==> src/rtl/sr_latch_stim.sv <==
// Pulse-train driver and 2-flop-synchronised checker for a NOR SR latch; drives are registered and track FSM state with zero added latency.
// Check lands on the last GAP cycle (min 3, covers the sync delay); no backpressure, start is accepted only in IDLE and ignored otherwise.
module sr_latch_stim #(
  parameter int CNT_W = 16,
  parameter int NP_W  = 16
) (
  input  logic             myclk,
  input  logic             myrst,
  input  logic             start,
  input  logic [1:0]       mode,
  input  logic [CNT_W-1:0] pulse_width,
  input  logic [CNT_W-1:0] gap_width,
  input  logic [NP_W-1:0]  num_pulses,
  input  logic             myoutQ,
  input  logic             myoutNQ,
  output logic             myset,
  output logic             myreset,
  output logic             busy,
  output logic             done,
  output logic [NP_W-1:0]  pulse_count,
  output logic [NP_W-1:0]  err_count,
  output logic [1:0]       last_q
);

  typedef enum logic [1:0] {S_IDLE, S_PULSE, S_GAP, S_DONE} state_t;

  state_t           r_state;
  logic [1:0]       r_mode;
  logic [CNT_W-1:0] r_pw;
  logic [CNT_W-1:0] r_gw;
  logic [NP_W-1:0]  r_np;
  logic [CNT_W-1:0] r_cnt;
  logic [1:0]       r_exp;
  logic [1:0]       r_q_meta;
  logic [1:0]       r_q_sync;
  logic             r_set;
  logic             r_rst;
  logic             r_busy;
  logic             r_done;
  logic [NP_W-1:0]  r_pulse_count;
  logic [NP_W-1:0]  r_err_count;
  logic [1:0]       r_last_q;

  logic [CNT_W-1:0] w_pw_first;
  logic [CNT_W-1:0] w_pw_load;
  logic [CNT_W-1:0] w_gap_load;
  logic [1:0]       w_first_drv;
  logic [1:0]       w_next_drv;
  logic             w_mismatch;

  // Returns {set, reset}; for single-sided pulses this is also the expected {Q, NQ}.
  function automatic logic [1:0] f_drive(input logic [1:0] m, input logic k_odd);
    logic [1:0] d;
    case (m)
      2'b00:   d = k_odd ? 2'b01 : 2'b10;
      2'b01:   d = 2'b10;
      2'b10:   d = 2'b01;
      default: d = 2'b11;
    endcase
    return d;
  endfunction

  // Counters hold "cycles remaining minus one" so the terminal test is a compare to zero.
  assign w_pw_first  = (pulse_width == '0) ? '0 : pulse_width - CNT_W'(1);
  assign w_pw_load   = (r_pw == '0) ? '0 : r_pw - CNT_W'(1);
  assign w_gap_load  = (r_gw < CNT_W'(3)) ? CNT_W'(2) : r_gw - CNT_W'(1);
  assign w_first_drv = f_drive(mode, 1'b0);
  assign w_next_drv  = f_drive(r_mode, r_pulse_count[0]);
  assign w_mismatch  = (r_mode != 2'b11) && (r_q_sync != r_exp);

  always_ff @(posedge myclk) begin
    if (myrst) begin
      r_state       <= S_IDLE;
      r_mode        <= '0;
      r_pw          <= '0;
      r_gw          <= '0;
      r_np          <= '0;
      r_cnt         <= '0;
      r_exp         <= '0;
      r_q_meta      <= '0;
      r_q_sync      <= '0;
      r_set         <= 1'b0;
      r_rst         <= 1'b0;
      r_busy        <= 1'b0;
      r_done        <= 1'b0;
      r_pulse_count <= '0;
      r_err_count   <= '0;
      r_last_q      <= '0;
    end else begin
      r_q_meta <= {myoutQ, myoutNQ};
      r_q_sync <= r_q_meta;
      case (r_state)
        S_IDLE: begin
          if (start) begin
            r_mode        <= mode;
            r_pw          <= pulse_width;
            r_gw          <= gap_width;
            r_np          <= num_pulses;
            r_pulse_count <= '0;
            r_err_count   <= '0;
            r_busy        <= 1'b1;
            if (num_pulses == '0) begin
              r_state <= S_DONE;
              r_done  <= 1'b1;
            end else begin
              r_state <= S_PULSE;
              {r_set, r_rst} <= w_first_drv;
              r_exp   <= w_first_drv;
              r_cnt   <= w_pw_first;
            end
          end
        end
        S_PULSE: begin
          if (r_cnt == '0) begin
            r_set         <= 1'b0;
            r_rst         <= 1'b0;
            r_pulse_count <= r_pulse_count + NP_W'(1);
            r_cnt         <= w_gap_load;
            r_state       <= S_GAP;
          end else begin
            r_cnt <= r_cnt - CNT_W'(1);
          end
        end
        S_GAP: begin
          if (r_cnt == '0) begin
            r_last_q <= r_q_sync;
            if (w_mismatch && (r_err_count != {NP_W{1'b1}})) begin
              r_err_count <= r_err_count + NP_W'(1);
            end
            if (r_pulse_count == r_np) begin
              r_state <= S_DONE;
              r_done  <= 1'b1;
            end else begin
              r_state <= S_PULSE;
              {r_set, r_rst} <= w_next_drv;
              r_exp   <= w_next_drv;
              r_cnt   <= w_pw_load;
            end
          end else begin
            r_cnt <= r_cnt - CNT_W'(1);
          end
        end
        default: begin
          r_done  <= 1'b0;
          r_busy  <= 1'b0;
          r_state <= S_IDLE;
        end
      endcase
    end
  end

  assign myset       = r_set;
  assign myreset     = r_rst;
  assign busy        = r_busy;
  assign done        = r_done;
  assign pulse_count = r_pulse_count;
  assign err_count   = r_err_count;
  assign last_q      = r_last_q;

endmodule
==> config.mk <==
export PLATFORM = ihp-sg13g2
export DESIGN_NAME = sr_latch_stim
export DESIGN_NICKNAME = d
export VERILOG_FILES = /design/src/rtl/sr_latch_stim.sv
export SDC_FILE = /design/constraint.sdc
export NUM_CORES = 1
export LEC_CHECK = 0
export BUFFER_PORTS_ARGS = -buffer_cell sg13g2_buf_1
export CAP_MARGIN = 40
export CORE_MARGIN = 17
export CORE_UTILIZATION = 55
export DETAILED_ROUTE_END_ITERATION = 8
export PLACE_DENSITY = 0.79
export SKIP_CTS_REPAIR_TIMING = 1
export SYNTH_ARGS = -nofsm -noshare
export SYNTH_HDL_FRONTEND = slang
export SYNTH_SLANG_ARGS = --single-unit
==> constraint.sdc <==
create_clock -name myclk -period 2.2 [get_ports myclk]
set_input_delay 0.44 -clock myclk [delete_from_list [all_inputs] [get_ports myclk]]
set_output_delay 0.44 -clock myclk [all_outputs]
set_load 0.05 [all_outputs]
# Word level (Yosys, flattened, before mapping)

Index checks and enable logic that the tools add are counted.

Bits in registers: 112
Input port bits: 55
Output and inout port bits: 38
Word-level logic and storage cells: 115

Add/subtract/negate cells: 6
$lt $le $gt $ge: 1
Equal/unequal tests: 19
Mux-type cells: 47
Bitwise operators: 2
Reduce and logical (&&, ||, !) cells: 24

Operators by type and width:

| kind                                                                  | count |
|---|---|
| 16-bit 2-to-1 mux                                                     | 12 |
| 16-bit zero test                                                      | 4 |
| 16-bit one-hot mux with 2 select lines                                | 2 |
| 16-bit by 1-bit subtractor with 16-bit output, second input constant  | 4 |
| 16-bit one-hot mux with 3 select lines                                | 1 |
| 16-bit by 1-bit adder with 16-bit output, second input constant       | 2 |
| 2-bit 2-to-1 mux                                                      | 10 |
| 2-bit != test, second input constant                                  | 9 |
| 16-bit equality test                                                  | 1 |
| 16-bit by 2-bit < comparator with 1-bit output, second input constant | 1 |
| 16-bit != test, second input constant                                 | 1 |
| 1-bit 2-to-1 mux                                                      | 14 |
| 2-bit one-hot mux with 3 select lines                                 | 2 |
| 5-bit AND reduction                                                   | 2 |
| 1-bit one-hot mux with 3 select lines                                 | 3 |
| 2-bit one-hot mux with 2 select lines                                 | 2 |
| 4-bit AND reduction                                                   | 2 |
| 2-bit by 1-bit equality test with 1-bit output, second input constant | 3 |
| 2-bit equality test, second input constant                            | 3 |
| 2-bit zero test                                                       | 3 |
| 2-bit AND reduction                                                   | 3 |
| 3-bit AND reduction                                                   | 2 |
| 6-bit AND reduction                                                   | 1 |
| 2-bit nonzero test                                                    | 2 |
| other kinds (7)                                                       | 10 |

# Logic depth before layout (Yosys ltp)

Gate-level depths: netlist of run 1.

Depth in word-level cells: 6
Depth in mapped cells: 12
Mapped depth without buffers: 6

# Worst setup path before layout of run 1

Ideal clock, no wire load.

Kind: in2reg
Start point: in pulse_width[0]
End point: reg r_cnt[4]
Library setup time: 0.127 ns
Arrival time: 1.568 ns
Data required time: 2.073 ns
Path slack: 0.505 ns
Cell stages on the path: 10
Buffers on the path: 4
Cells stage by stage: buf_4 > nor4_2 > nand4_1 > buf_2 > or4_1 > and2_1 > buf_4 > buf_8 > a221oi_1 > a21oi_1

Cells in the longest elaborated chain, start to end: 5
Elaborated cells between the ends (all ways): 6
Those cells by class: add/sub: 1; mux: 4; reduce/logical: 1

Ends and longest elaborated chain:

| what                                                                                     | line | source |
|---|---|---|
| start, declared                                                                          | 11   | `input logic [CNT_W-1:0] pulse_width,` |
| 16-bit by 1-bit subtractor with 16-bit output / 16-bit zero test (equally long branches) | 64   | `assign w_pw_first = (pulse_width == '0) ? '0 : pulse_width - CNT_W'(1);` |
| 16-bit 2-to-1 mux *                                                                      | 64   |  |
| 16-bit 2-to-1 mux *                                                                      | 102  | `if (num_pulses == '0) begin` |
| 16-bit 2-to-1 mux *                                                                      | 94   | `if (start) begin` |
| 16-bit one-hot mux with 3 select lines *                                                 | 92   | `case (r_state)` |
| end signal, assigned                                                                     | 109  | `r_cnt <= w_pw_first;` |
| end signal, assigned                                                                     | 118  | `r_cnt <= w_gap_load;` |
| end signal, assigned                                                                     | 121  | `r_cnt <= r_cnt - CNT_W'(1);` |
| end, declared                                                                            | 32   | `logic [CNT_W-1:0] r_cnt;` |

Every way passes the cells marked *; elsewhere a longest branch is shown, timed or not. The select of a mux whose other input is x is not followed.
A chain may end at the register's enable or synchronous reset.

# Worst setup path after layout of run 1

Start point: reg r_cnt[0]
End point: reg r_cnt[1]

Cells in the longest elaborated chain, start to end: 3
Elaborated cells between the ends (all ways): 7
Those cells by class: add/sub: 1; eq/ne: 1; mux: 3; reduce/logical: 2

Ends and longest elaborated chain:

| what                                                                                     | line | source |
|---|---|---|
| 16-bit by 1-bit subtractor with 16-bit output / 16-bit zero test (equally long branches) | --   |  |
| 16-bit 2-to-1 mux, or another cell as far along                                          | 125  | `if (r_cnt == '0) begin` |
| 16-bit one-hot mux with 3 select lines / 4-bit AND reduction (equally long branches)     | --   |  |

Several ways; a longest one is shown, not always the timed one.

==> results of run 1 <==
[area by class of cell]
type                       count  area, µm²
clock buffer                  17      749.3
fill                        1153       7620
inverter                      22      119.8
multi-input combinational    650       6401
sequential                   112       5487
tie                          112      812.9
timing repair buffer         151       1100
[cells in the mapped netlist]
library cell and instances:
nor3_1 32, xnor2_1 37, and3_1 9, buf_8 2, mux2_1 5, a221oi_1 26
nand3b_1 9, buf_2 21, xor2_1 21, nand2b_1 19, tiehi 1, a21o_1 5
a22oi_1 9, nor4_1 18, nor4_2 5, or2_1 11, buf_1 49, a21oi_2 1
nor2b_1 11, nand2_2 1, nor2_1 44, or3_1 7, a21oi_1 101, and4_1 3
inv_1 22, dfrbpq_1 112, nand4_1 21, nor2_2 2, or4_1 7, nand2_1 142
nand3_1 22, o21ai_1 65, buf_4 6, nor3_2 2, and2_1 15
[flip-flops by register name, summed over array words and instances, names as in the netlist, 16 cells and up]
name	cells
r_np	16
err_count	16
pulse_count	16
r_pw	16
r_gw	16
r_cnt	16
[placed cells by master (no fill, tap or decap), types with 2 or more instances in the layout]
master,netlist,layout
buf_1,49,149
nand2_1,142,142
dfrbpq_1,112,112
tiehi,1,112
a21oi_1,101,101
o21ai_1,65,65
nor2_1,44,44
xnor2_1,37,37
nor3_1,32,32
a221oi_1,26,26
nand3_1,22,22
inv_1,22,22
nand4_1,21,21
xor2_1,21,21
nand2b_1,19,19
nor4_1,18,18
buf_16,0,16
and2_1,15,15
nor2b_1,11,11
or2_1,11,11
and3_1,9,9
a22oi_1,9,9
nand3b_1,9,9
or4_1,7,7
or3_1,7,7
nor4_2,5,5
a21o_1,5,5
mux2_1,5,5
and4_1,3,3
nor3_2,2,2
nor2_2,2,2
buf_2,21,2
[how the worst min path moves through the flow]
stage          depth (start not counted)  slack, ns     endpoint
6_report                               1       0.26  r_q_sync[0]
5_1_grt                                2       0.26  r_q_meta[0]
4_1_cts                                1       0.26  r_q_sync[1]
3_5_place_dp                           1       0.25  r_q_sync[1]
3_3_place_gp                           1       0.25  r_q_sync[1]
2_1_floorplan                          1       0.25  r_q_sync[0]
[power by group through the flow]
stage	sequential, mW	combinational (mW)	clock, mW
2_1_floorplan	3.03	0.683	0
3_3_place_gp	3.06	0.851	0
3_5_place_dp	3.06	0.864	0
4_1_cts	3.04	0.871	1.67
5_1_grt	3.05	0.980	1.75
6_report	3.04	0.893	1.64
[critical path, cell delays in order, from the launching register on]
cell      delay (ns)
dfrbpq_1        0.23
or4_1           0.33
or3_1           0.23
nor3_1          0.21
a221oi_1        0.31
buf_2           0.20
a21o_1          0.12
o21ai_1         0.04
[through the flow]
stage | instance area [µm²] | setup slack [ns] | cells | total power, mW | hold WS, ns
CTS | 14670 | 0.4318 | 1064 | 5.581 | 0.2614
finish | 14670 | 0.4114 | 1064 | 5.577 | 0.2565
global placement | 13920 | 0.3187 | 1047 | 3.910 | 0.2481
detailed placement | 13920 | 0.2279 | 1047 | 3.928 | 0.2507
global route | 14670 | 0.2266 | 1064 | 5.782 | 0.2614
floorplan | 13500 | 0.5050 | 974 | 3.709 | 0.2464
[routing by layer]
metal	vias up	global-route usage, %	wire length [µm]
Metal3	218	16.78	11730
Metal1	3381	-	-
Metal2	2917	25.57	13330
Metal5	-	0.1027	90
Metal4	4	0.2195	1283
[cell families (layout without fill, tap and decap cells)]
group           count (synthesis)  count (layout)  synth area share, %
other cells                     1             112              0.05717
flops                         112             112                43.22
buf+inv                       100             190                6.303
mux                             5               5               0.7146
xor+xnor                       58              58                6.632
compound gates                207             207                16.22
simple gates                  380             380                26.86
==> out/qor.csv, run 1 <==
stage,metric,value,unit
routing,DR WL/cell,24.84,µm
clock_network,clk root buf,buf_8,
yosys,Synth top area share,43.22,%
global_route,vias in the first global route,6551,
yosys,mapped cell area,12700,µm²
floorplan,core area,22290,µm²
layout,antenna cell count,0,
clock_network,CTS max path bufs,2,
floorplan,DIE WIDTH,185.9,µm
floorplan,Die Y,185.9,µm
worst_setup_path,flop2flop setup slack,0.41,ns
yosys,sequential share of the synthesized area,43.22,%
worst_setup_path,critical path endpoint,r_cnt[1],
routing,Avg Vias per Cell,6.128,
flow_run,# Max-Cap Violations,0,
routing,DR vias,6520,
worst_setup_path,r2r startpoint,r_cnt[0],
yosys,"Distinct cells, synth",35,
yosys,Synth warnings,1,
run_status,status,"finished, violations left",
timing,worst relative slew slack,79.30,%
worst_setup_path,crit-path max FO,8,
power,Flop pwr share,54.5,%
clock_network,clock transition at the registers of the reported paths,0.03,ns
layout,area delta synth->final,15.55,%
yosys,Synth area leader,dfrbpq_1,
layout,fraction of layout cells with a size suffix above 1,2.820,%
power,switching pwr,1.236,mW
power,Clk pwr share,29.5,%
place,hpwl dp,21300,µm
worst_setup_path,Worst Path Required,2.37,ns
routing,DRT antenna net count,0,
timing,Fmax,559.1,MHz
place,GP Congestion,0.5218,
worst_setup_path,Worst Reg-to-Reg Cells,7,
routing,Routed WL,26430,µm
global_route,largest net degree at the start of global routing,17,
timing,Final period util,81.30,%
power,P_int,4.341,mW
hold_path,critical hold path startpoint,r_q_meta[0],
clock_network,Clock Sinks,112,
yosys,register bit total from synthesis,112,
floorplan,num tapcells,0,
floorplan,Initial Util,56.96,%
clock_network,Skew-Pair Late Insertion Delay,0.30,ns
layout,Final #Nets,1121,
yosys,Syn Inst Count,863,
global_route,Overflow after GRT,0,
worst_setup_path,CP arrival,1.96,ns
global_route,initial antenna violation count,0,
timing,crit path time final,1.789,ns
run_status,failing checks,fanout limit,
routing,# DRC,0,
worst_setup_path,crit start category,flip-flop,
yosys,largest cells by area after synthesis,"dfrbpq_1, nand2_1, a21oi_1, o21ai_1, xnor2_1",
floorplan,Die Area,34570,µm²
layout,final core occ,65.81,%
timing,Final Hold Vio Count,0,
worst_setup_path,CP Class,flip-flop to flip-flop,
global_route,Tot GR Track Use,10.44,%
power,Worst VDD drop,3.865,mV
yosys,syn avg cell area,14.71,µm²
power,Net Sw Frac,22.16,%
power,combinational share of power,16.0,%
floorplan,number of top-level pins,93,
hold_path,Hold WC Path Type,flip-flop to flip-flop,
worst_setup_path,crit path from,r_cnt[0],
timing,final setup fails,0,
timing,TNS Setup,0,ns
timing,RSZ-0062 raised after global routing,false,
clock_network,TritonCTS clock tree,done,
timing,final clock skew,0.004896,ns
clock_network,Num CTS Buffers,17,
worst_setup_path,Worst R2R End,r_cnt[1],
power,PwrDens,380.2,nW/µm²
clock_network,H-tree depth,4,
routing,1st-pass router iterations,4,
timing,worst slew pin tran,0.5191,ns
worst_setup_path,endpoint class of the critical path,flip-flop,
place,number of port buffers,92,
timing,max-fanout violation count,1,
floorplan,number of core rows,39,
global_route,global-route wire length before repair,41800,µm
timing,Final Max Tran Viols,0,
power,Leak,539.2,nW
routing,Starting DRT DRC Count,438,
Power figures use the tool's default switching activity.
==> run 2: changes to the inputs <==
==> constraint.sdc (replaced) <==
create_clock -name myclk -period 1.8 [get_ports myclk]
set_input_delay 0.36 -clock myclk [delete_from_list [all_inputs] [get_ports myclk]]
set_output_delay 0.36 -clock myclk [all_outputs]
set_load 0.05 [all_outputs]
==> out/qor.csv, run 2 (same netlist as run 1, synthesis figures left out) <==
stage,metric,value,unit,change
clock_network,TritonCTS clock tree,done,,
floorplan,Die Area,34570,µm²,unchanged
routing,DR WL/cell,24.46,µm,-1.6%
place,number of port buffers,92,,unchanged
global_route,global-route wire length before repair,41560,µm,-0.59%
worst_setup_path,Worst Reg-to-Reg Cells,6,,-1
global_route,largest net degree at the start of global routing,17,,unchanged
power,Leak,525.8,nW,-2.5%
routing,Starting DRT DRC Count,488,,+11%
timing,Final Hold Vio Count,0,,unchanged
power,PwrDens,460.8,nW/µm²,+21%
clock_network,CTS max path bufs,2,,unchanged
worst_setup_path,crit start category,flip-flop,,
clock_network,Num CTS Buffers,17,,unchanged
clock_network,H-tree depth,4,,unchanged
place,pre-CTS setup slack,0.06105,ns,-0.1668 ns
worst_setup_path,crit-path max FO,6,,-2
layout,Finished Layout Cells,1089,,+2.3%
worst_setup_path,CP arrival,1.83,ns,-0.13 ns
global_route,Tot GR Track Use,10.42,%,-0.017 points
clock_network,Skew-Pair Late Insertion Delay,0.30,ns,about the same
clock_network,Clock Sinks,112,,unchanged
power,Pwr Total,6.856,mW,+23%
routing,Avg Vias per Cell,6.067,,-0.99%
flow_run,# Max-Cap Violations,0,,unchanged
floorplan,num tapcells,0,,unchanged
worst_setup_path,CP Class,flip-flop to flip-flop,,
timing,hold slack,0.2023,ns,-0.05422 ns
layout,area delta synth->final,17.18,%,
layout,design area,14880,µm²,+1.4%
timing,Final Max Tran Viols,0,,unchanged
floorplan,core area,22290,µm²,unchanged
hold_path,Hold WC Path Type,primary input to flip-flop,,
layout,most frequent cells in the layout,"buf_1, nand2_1, dfrbpq_1, tiehi, a21oi_1",,
place,DP Area,14100,µm²,+1.3%
routing,DRT antenna net count,0,,unchanged
place,placed cell count,1070,,+2.2%
routing,DR vias,6607,,+1.3%
timing,TNS Setup,0,ns,unchanged
global_route,vias in the first global route,6670,,+1.8%
timing,final worst setup slack,0.1549,ns,-0.2565 ns
hold_path,WHS Path Cells,2,,+1
layout,antenna cell count,0,,unchanged
floorplan,number of top-level pins,93,,unchanged
place,GP Congestion,0.5123,,-1.8%
layout,final core occ,66.74,%,+0.93 points
layout,fraction of layout cells with a size suffix above 1,3.489,%,+0.67 points
clock_network,clock transition at the registers of the reported paths,0.03,ns,about the same
floorplan,Die Y,185.9,µm,unchanged
routing,Routed WL,26630,µm,+0.76%
routing,# DRC,0,,unchanged
power,Worst VDD drop,10.38,mV,+170%
floorplan,number of core rows,39,,unchanged
timing,final setup fails,0,,unchanged
global_route,Overflow after GRT,0,,unchanged
timing,Final period util,91.39,%,+10 points
worst_setup_path,endpoint class of the critical path,flip-flop,,
timing,crit path time final,1.645,ns,-0.1435 ns
routing,1st-pass router iterations,5,,+1
floorplan,Initial Util,56.96,%,unchanged
timing,final clock skew,0.005859,ns,+0.0009630 ns
timing,worst slew pin tran,0.3197,ns,-0.1994 ns
timing,max-fanout violation count,1,,unchanged
layout,"commonest non-fill, non-tap cell in the layout",buf_1,,
place,hpwl dp,21710,µm,+1.9%
global_route,initial antenna violation count,0,,unchanged
timing,RSZ-0062 raised after global routing,false,,
layout,Final #Nets,1146,,+2.2%
clock_network,clk root buf,buf_8,,
worst_setup_path,Worst Path Required,1.99,ns,-0.38 ns
timing,Fmax,607.9,MHz,+8.7%
run_status,status,"finished, violations left",,
floorplan,DIE WIDTH,185.9,µm,unchanged
run_status,failing checks,fanout limit,,
timing,worst relative slew slack,87.25,%,+8.0 points
-- run 2: worst paths after layout --
check                                 start         endpoint  slack [ns]
worst max-delay path              r_cnt[12]  pulse_count[15]        0.15
worst min-delay path                myoutNQ      r_q_meta[0]        0.20
worst max register to register    r_cnt[12]  pulse_count[15]        0.15
worst min register to register  r_q_meta[0]      r_q_sync[0]        0.26
-- run 2: worst max-delay path, stage by stage, from the launching register on --
cell and delay [ns]:
dfrbpq_1 0.22, nor4_2 0.22, and3_1 0.26, nand4_1 0.28, a21oi_2 0.20, nand4_1 0.18
mux2_1 0.17
-- run 2: where the power goes --
| group | switching [mW] | internal (mW) |
|---|---|---|
| registers | 0.123 | 3.59 |
| clock network | 0.689 | 1.33 |
| logic | 0.715 | 0.407 |
-- run 2: cell type report --
class	instances	area, µm²
Inverter	22	119.8
Multi-Input combinational cell	650	6401
Timing Repair Buffer	176	1306
Clock buffer	17	749.3
Sequential cell	112	5487
Fill cell	1167	7414
Tie cell	112	812.9
-- run 2: per-layer routing --
metal   GRT usage (%)  up-vias  routed length (µm)
Metal2          25.19     2966               13440
Metal3          17.08      215               12010
Metal4         0.2712        3                1167
Metal1              -     3423                   -
Metal5              0        -                  20
==> run 3: changes to the inputs <==
--- a/config.mk
+++ b/config.mk
@@ -10,8 +10,9 @@
 export CORE_MARGIN = 17
 export CORE_UTILIZATION = 55
 export DETAILED_ROUTE_END_ITERATION = 8
+export GPL_ROUTABILITY_DRIVEN = 0
+export MAX_ROUTING_LAYER = Metal4
 export PLACE_DENSITY = 0.79
-export SKIP_CTS_REPAIR_TIMING = 1
 export SYNTH_ARGS = -nofsm -noshare
 export SYNTH_HDL_FRONTEND = slang
 export SYNTH_SLANG_ARGS = --single-unit
==> out/qor.csv, run 3 (same netlist as run 1, synthesis figures left out) <==
stage,metric,value,unit,change
floorplan,core area,22290,µm²,unchanged
clock_network,TritonCTS clock tree,done,,
worst_setup_path,endpoint class of the critical path,flip-flop,,
run_status,failing checks,fanout limit,,
routing,# DRC,0,,unchanged
hold_path,Hold WC Path Type,primary input to flip-flop,,
clock_network,Num CTS Buffers,17,,unchanged
clock_network,clk root buf,buf_8,,
routing,DR vias,6607,,unchanged
place,pre-CTS setup slack,0.06105,ns,unchanged
timing,Final Hold Vio Count,0,,unchanged
worst_setup_path,crit-path most repeated cell,nand4_1,,
floorplan,number of top-level pins,93,,unchanged
worst_setup_path,Worst path top cell family by delay,simple AND/OR/NAND/NOR gates,,
run_status,status,"finished, violations left",,
global_route,Overflow after GRT,0,,unchanged
timing,Final Max Tran Viols,0,,unchanged
routing,DRT antenna net count,0,,unchanged
global_route,Metal3 usage,16.99,%,-0.091 points
global_route,Tot GR Track Use,14.44,%,+4.0 points
timing,Fmax,606.5,MHz,-0.22%
clock_network,Skew-Pair Late Insertion Delay,0.31,ns,about the same
global_route,global-route wire length before repair,41630,µm,+0.17%
layout,area delta synth->final,17.18,%,unchanged
floorplan,Die Area,34570,µm²,unchanged
power,Leak,525.8,nW,unchanged
layout,antenna cell count,0,,unchanged
worst_setup_path,crit path max-delay cell type,nand4_1,,
power,PwrDens,460.8,nW/µm²,about the same
global_route,largest net degree at the start of global routing,17,,unchanged
place,hpwl dp,21710,µm,unchanged
timing,final worst setup slack,0.1513,ns,-0.003627 ns
worst_setup_path,crit path buf inv count,0,,unchanged
global_route,vias in the first global route,6715,,+0.67%
timing,final clock skew,0.005730,ns,-0.0001288 ns
place,number of port buffers,92,,unchanged
worst_setup_path,CP arrival,1.84,ns,about the same
timing,worst relative slew slack,86.90,%,-0.35 points
layout,most frequent cells in the layout,"buf_1, nand2_1, dfrbpq_1, tiehi, a21oi_1",,
worst_setup_path,crit start category,flip-flop,,
timing,worst slew pin tran,0.3286,ns,+0.008843 ns
worst_setup_path,peak per-stage delay on the critical path,0.28,ns,about the same
clock_network,clock transition at the registers of the reported paths,0.03,ns,about the same
timing,final setup fails,0,,unchanged
routing,Routed WL,26630,µm,about the same
floorplan,Initial Util,56.96,%,unchanged
worst_setup_path,crit-path cells,nor4_2 > and3_1 > nand4_1 > a21oi_2 > nand4_1 > mux2_1,,
global_route,initial antenna violation count,0,,unchanged
global_route,Metal4 GRT Util,0.3099,%,+0.039 points
timing,Final period util,91.59,%,+0.20 points
clock_network,CTS max path bufs,2,,unchanged
timing,hold slack,0.2011,ns,-0.001208 ns
routing,DR WL/cell,24.45,µm,about the same
floorplan,num tapcells,0,,unchanged
worst_setup_path,crit-path max FO,6,,unchanged
timing,max-fanout violation count,1,,unchanged
clock_network,H-tree depth,4,,unchanged
layout,"commonest non-fill, non-tap cell in the layout",buf_1,,
routing,Starting DRT DRC Count,436,,-11%
floorplan,Die Y,185.9,µm,unchanged
power,Worst VDD drop,10.40,mV,+0.22%
global_route,Most Crowded Layer GR,Metal2,,
layout,fraction of layout cells with a size suffix above 1,3.489,%,unchanged
clock_network,post-cts resize count,0,,
clock_network,Clock Sinks,112,,unchanged
floorplan,DIE WIDTH,185.9,µm,unchanged
timing,crit path time final,1.649,ns,+0.003627 ns
floorplan,number of core rows,39,,unchanged
global_route,routing usage on Metal2,25.34,%,+0.14 points
timing,TNS Setup,0,ns,unchanged
flow_run,# Max-Cap Violations,0,,unchanged
power,Pwr Total,6.854,mW,about the same
routing,Avg Vias per Cell,6.067,,unchanged
layout,Final #Nets,1146,,unchanged
timing,RSZ-0062 raised after global routing,false,,
routing,1st-pass router iterations,5,,unchanged
worst_setup_path,Worst Path Required,1.99,ns,about the same
worst_setup_path,CP Class,flip-flop to flip-flop,,
-- run 3: cell counts in the layout (fill, tap and decap cells not counted) --
No cell type changed its count.
-- run 3: per-stage QoR --
stage / instances / cell area, µm² / util (%)
2_1_floorplan: 974 / 13500 / -
3_3_place_gp: 1070 / 14100 / 63.27
4_1_cts: 1087 / 14850 / 66.63
5_1_grt: 1089 / 14880 / 66.74
3_5_place_dp: 1070 / 14100 / 63.27
6_report: 1089 / 14880 / 66.74
-- run 3: final timing paths --
check         startpoint               to  slack (ns)  cells past startpoint
max            r_cnt[12]  pulse_count[15]        0.15                      6
min              myoutNQ      r_q_meta[0]        0.20                      2
max reg2reg    r_cnt[12]  pulse_count[15]        0.15                      6
min reg2reg  r_q_meta[0]      r_q_sync[0]        0.26                      1
-- run 3: metal layers --
| layer | wire (µm) | up-vias |
|---|---|---|
| Metal5 | 0 | - |
| Metal4 | 1052 | 0 |
| Metal3 | 12050 | 214 |
| Metal2 | 13530 | 2970 |
| Metal1 | - | 3423 |
-- run 3: where the power goes --
| group | switching (mW) | total [mW] | internal (mW) |
|---|---|---|---|
| combinational | 0.713 | 1.12 | 0.407 |
| clock | 0.687 | 2.02 | 1.33 |
| sequential | 0.124 | 3.71 | 3.59 |
-- run 3: repair_timing --
| action | CTS | global route |
|---|---|---|
| setup buffers | 0 | 2 |
| endpoints found under the setup margin | 0 | 4 |
| hold buffers | 0 | 0 |
-- run 3: layout make-up --
| type | instances | area [µm²] |
|---|---|---|
| Fill cell | 1167 | 7414 |
| Multi-Input combinational cell | 650 | 6401 |
| Sequential cell | 112 | 5487 |
| Timing Repair Buffer | 176 | 1306 |
| Tie cell | 112 | 812.9 |
| Clock buffer | 17 | 749.3 |
| Inverter | 22 | 119.8 |
-- run 3: worst reg2reg max path, stage delays in order, from the launching register on --
cell and delay, ns:
dfrbpq_1 0.22, nor4_2 0.22, and3_1 0.26, nand4_1 0.28
a21oi_2 0.20, nand4_1 0.18, mux2_1 0.17
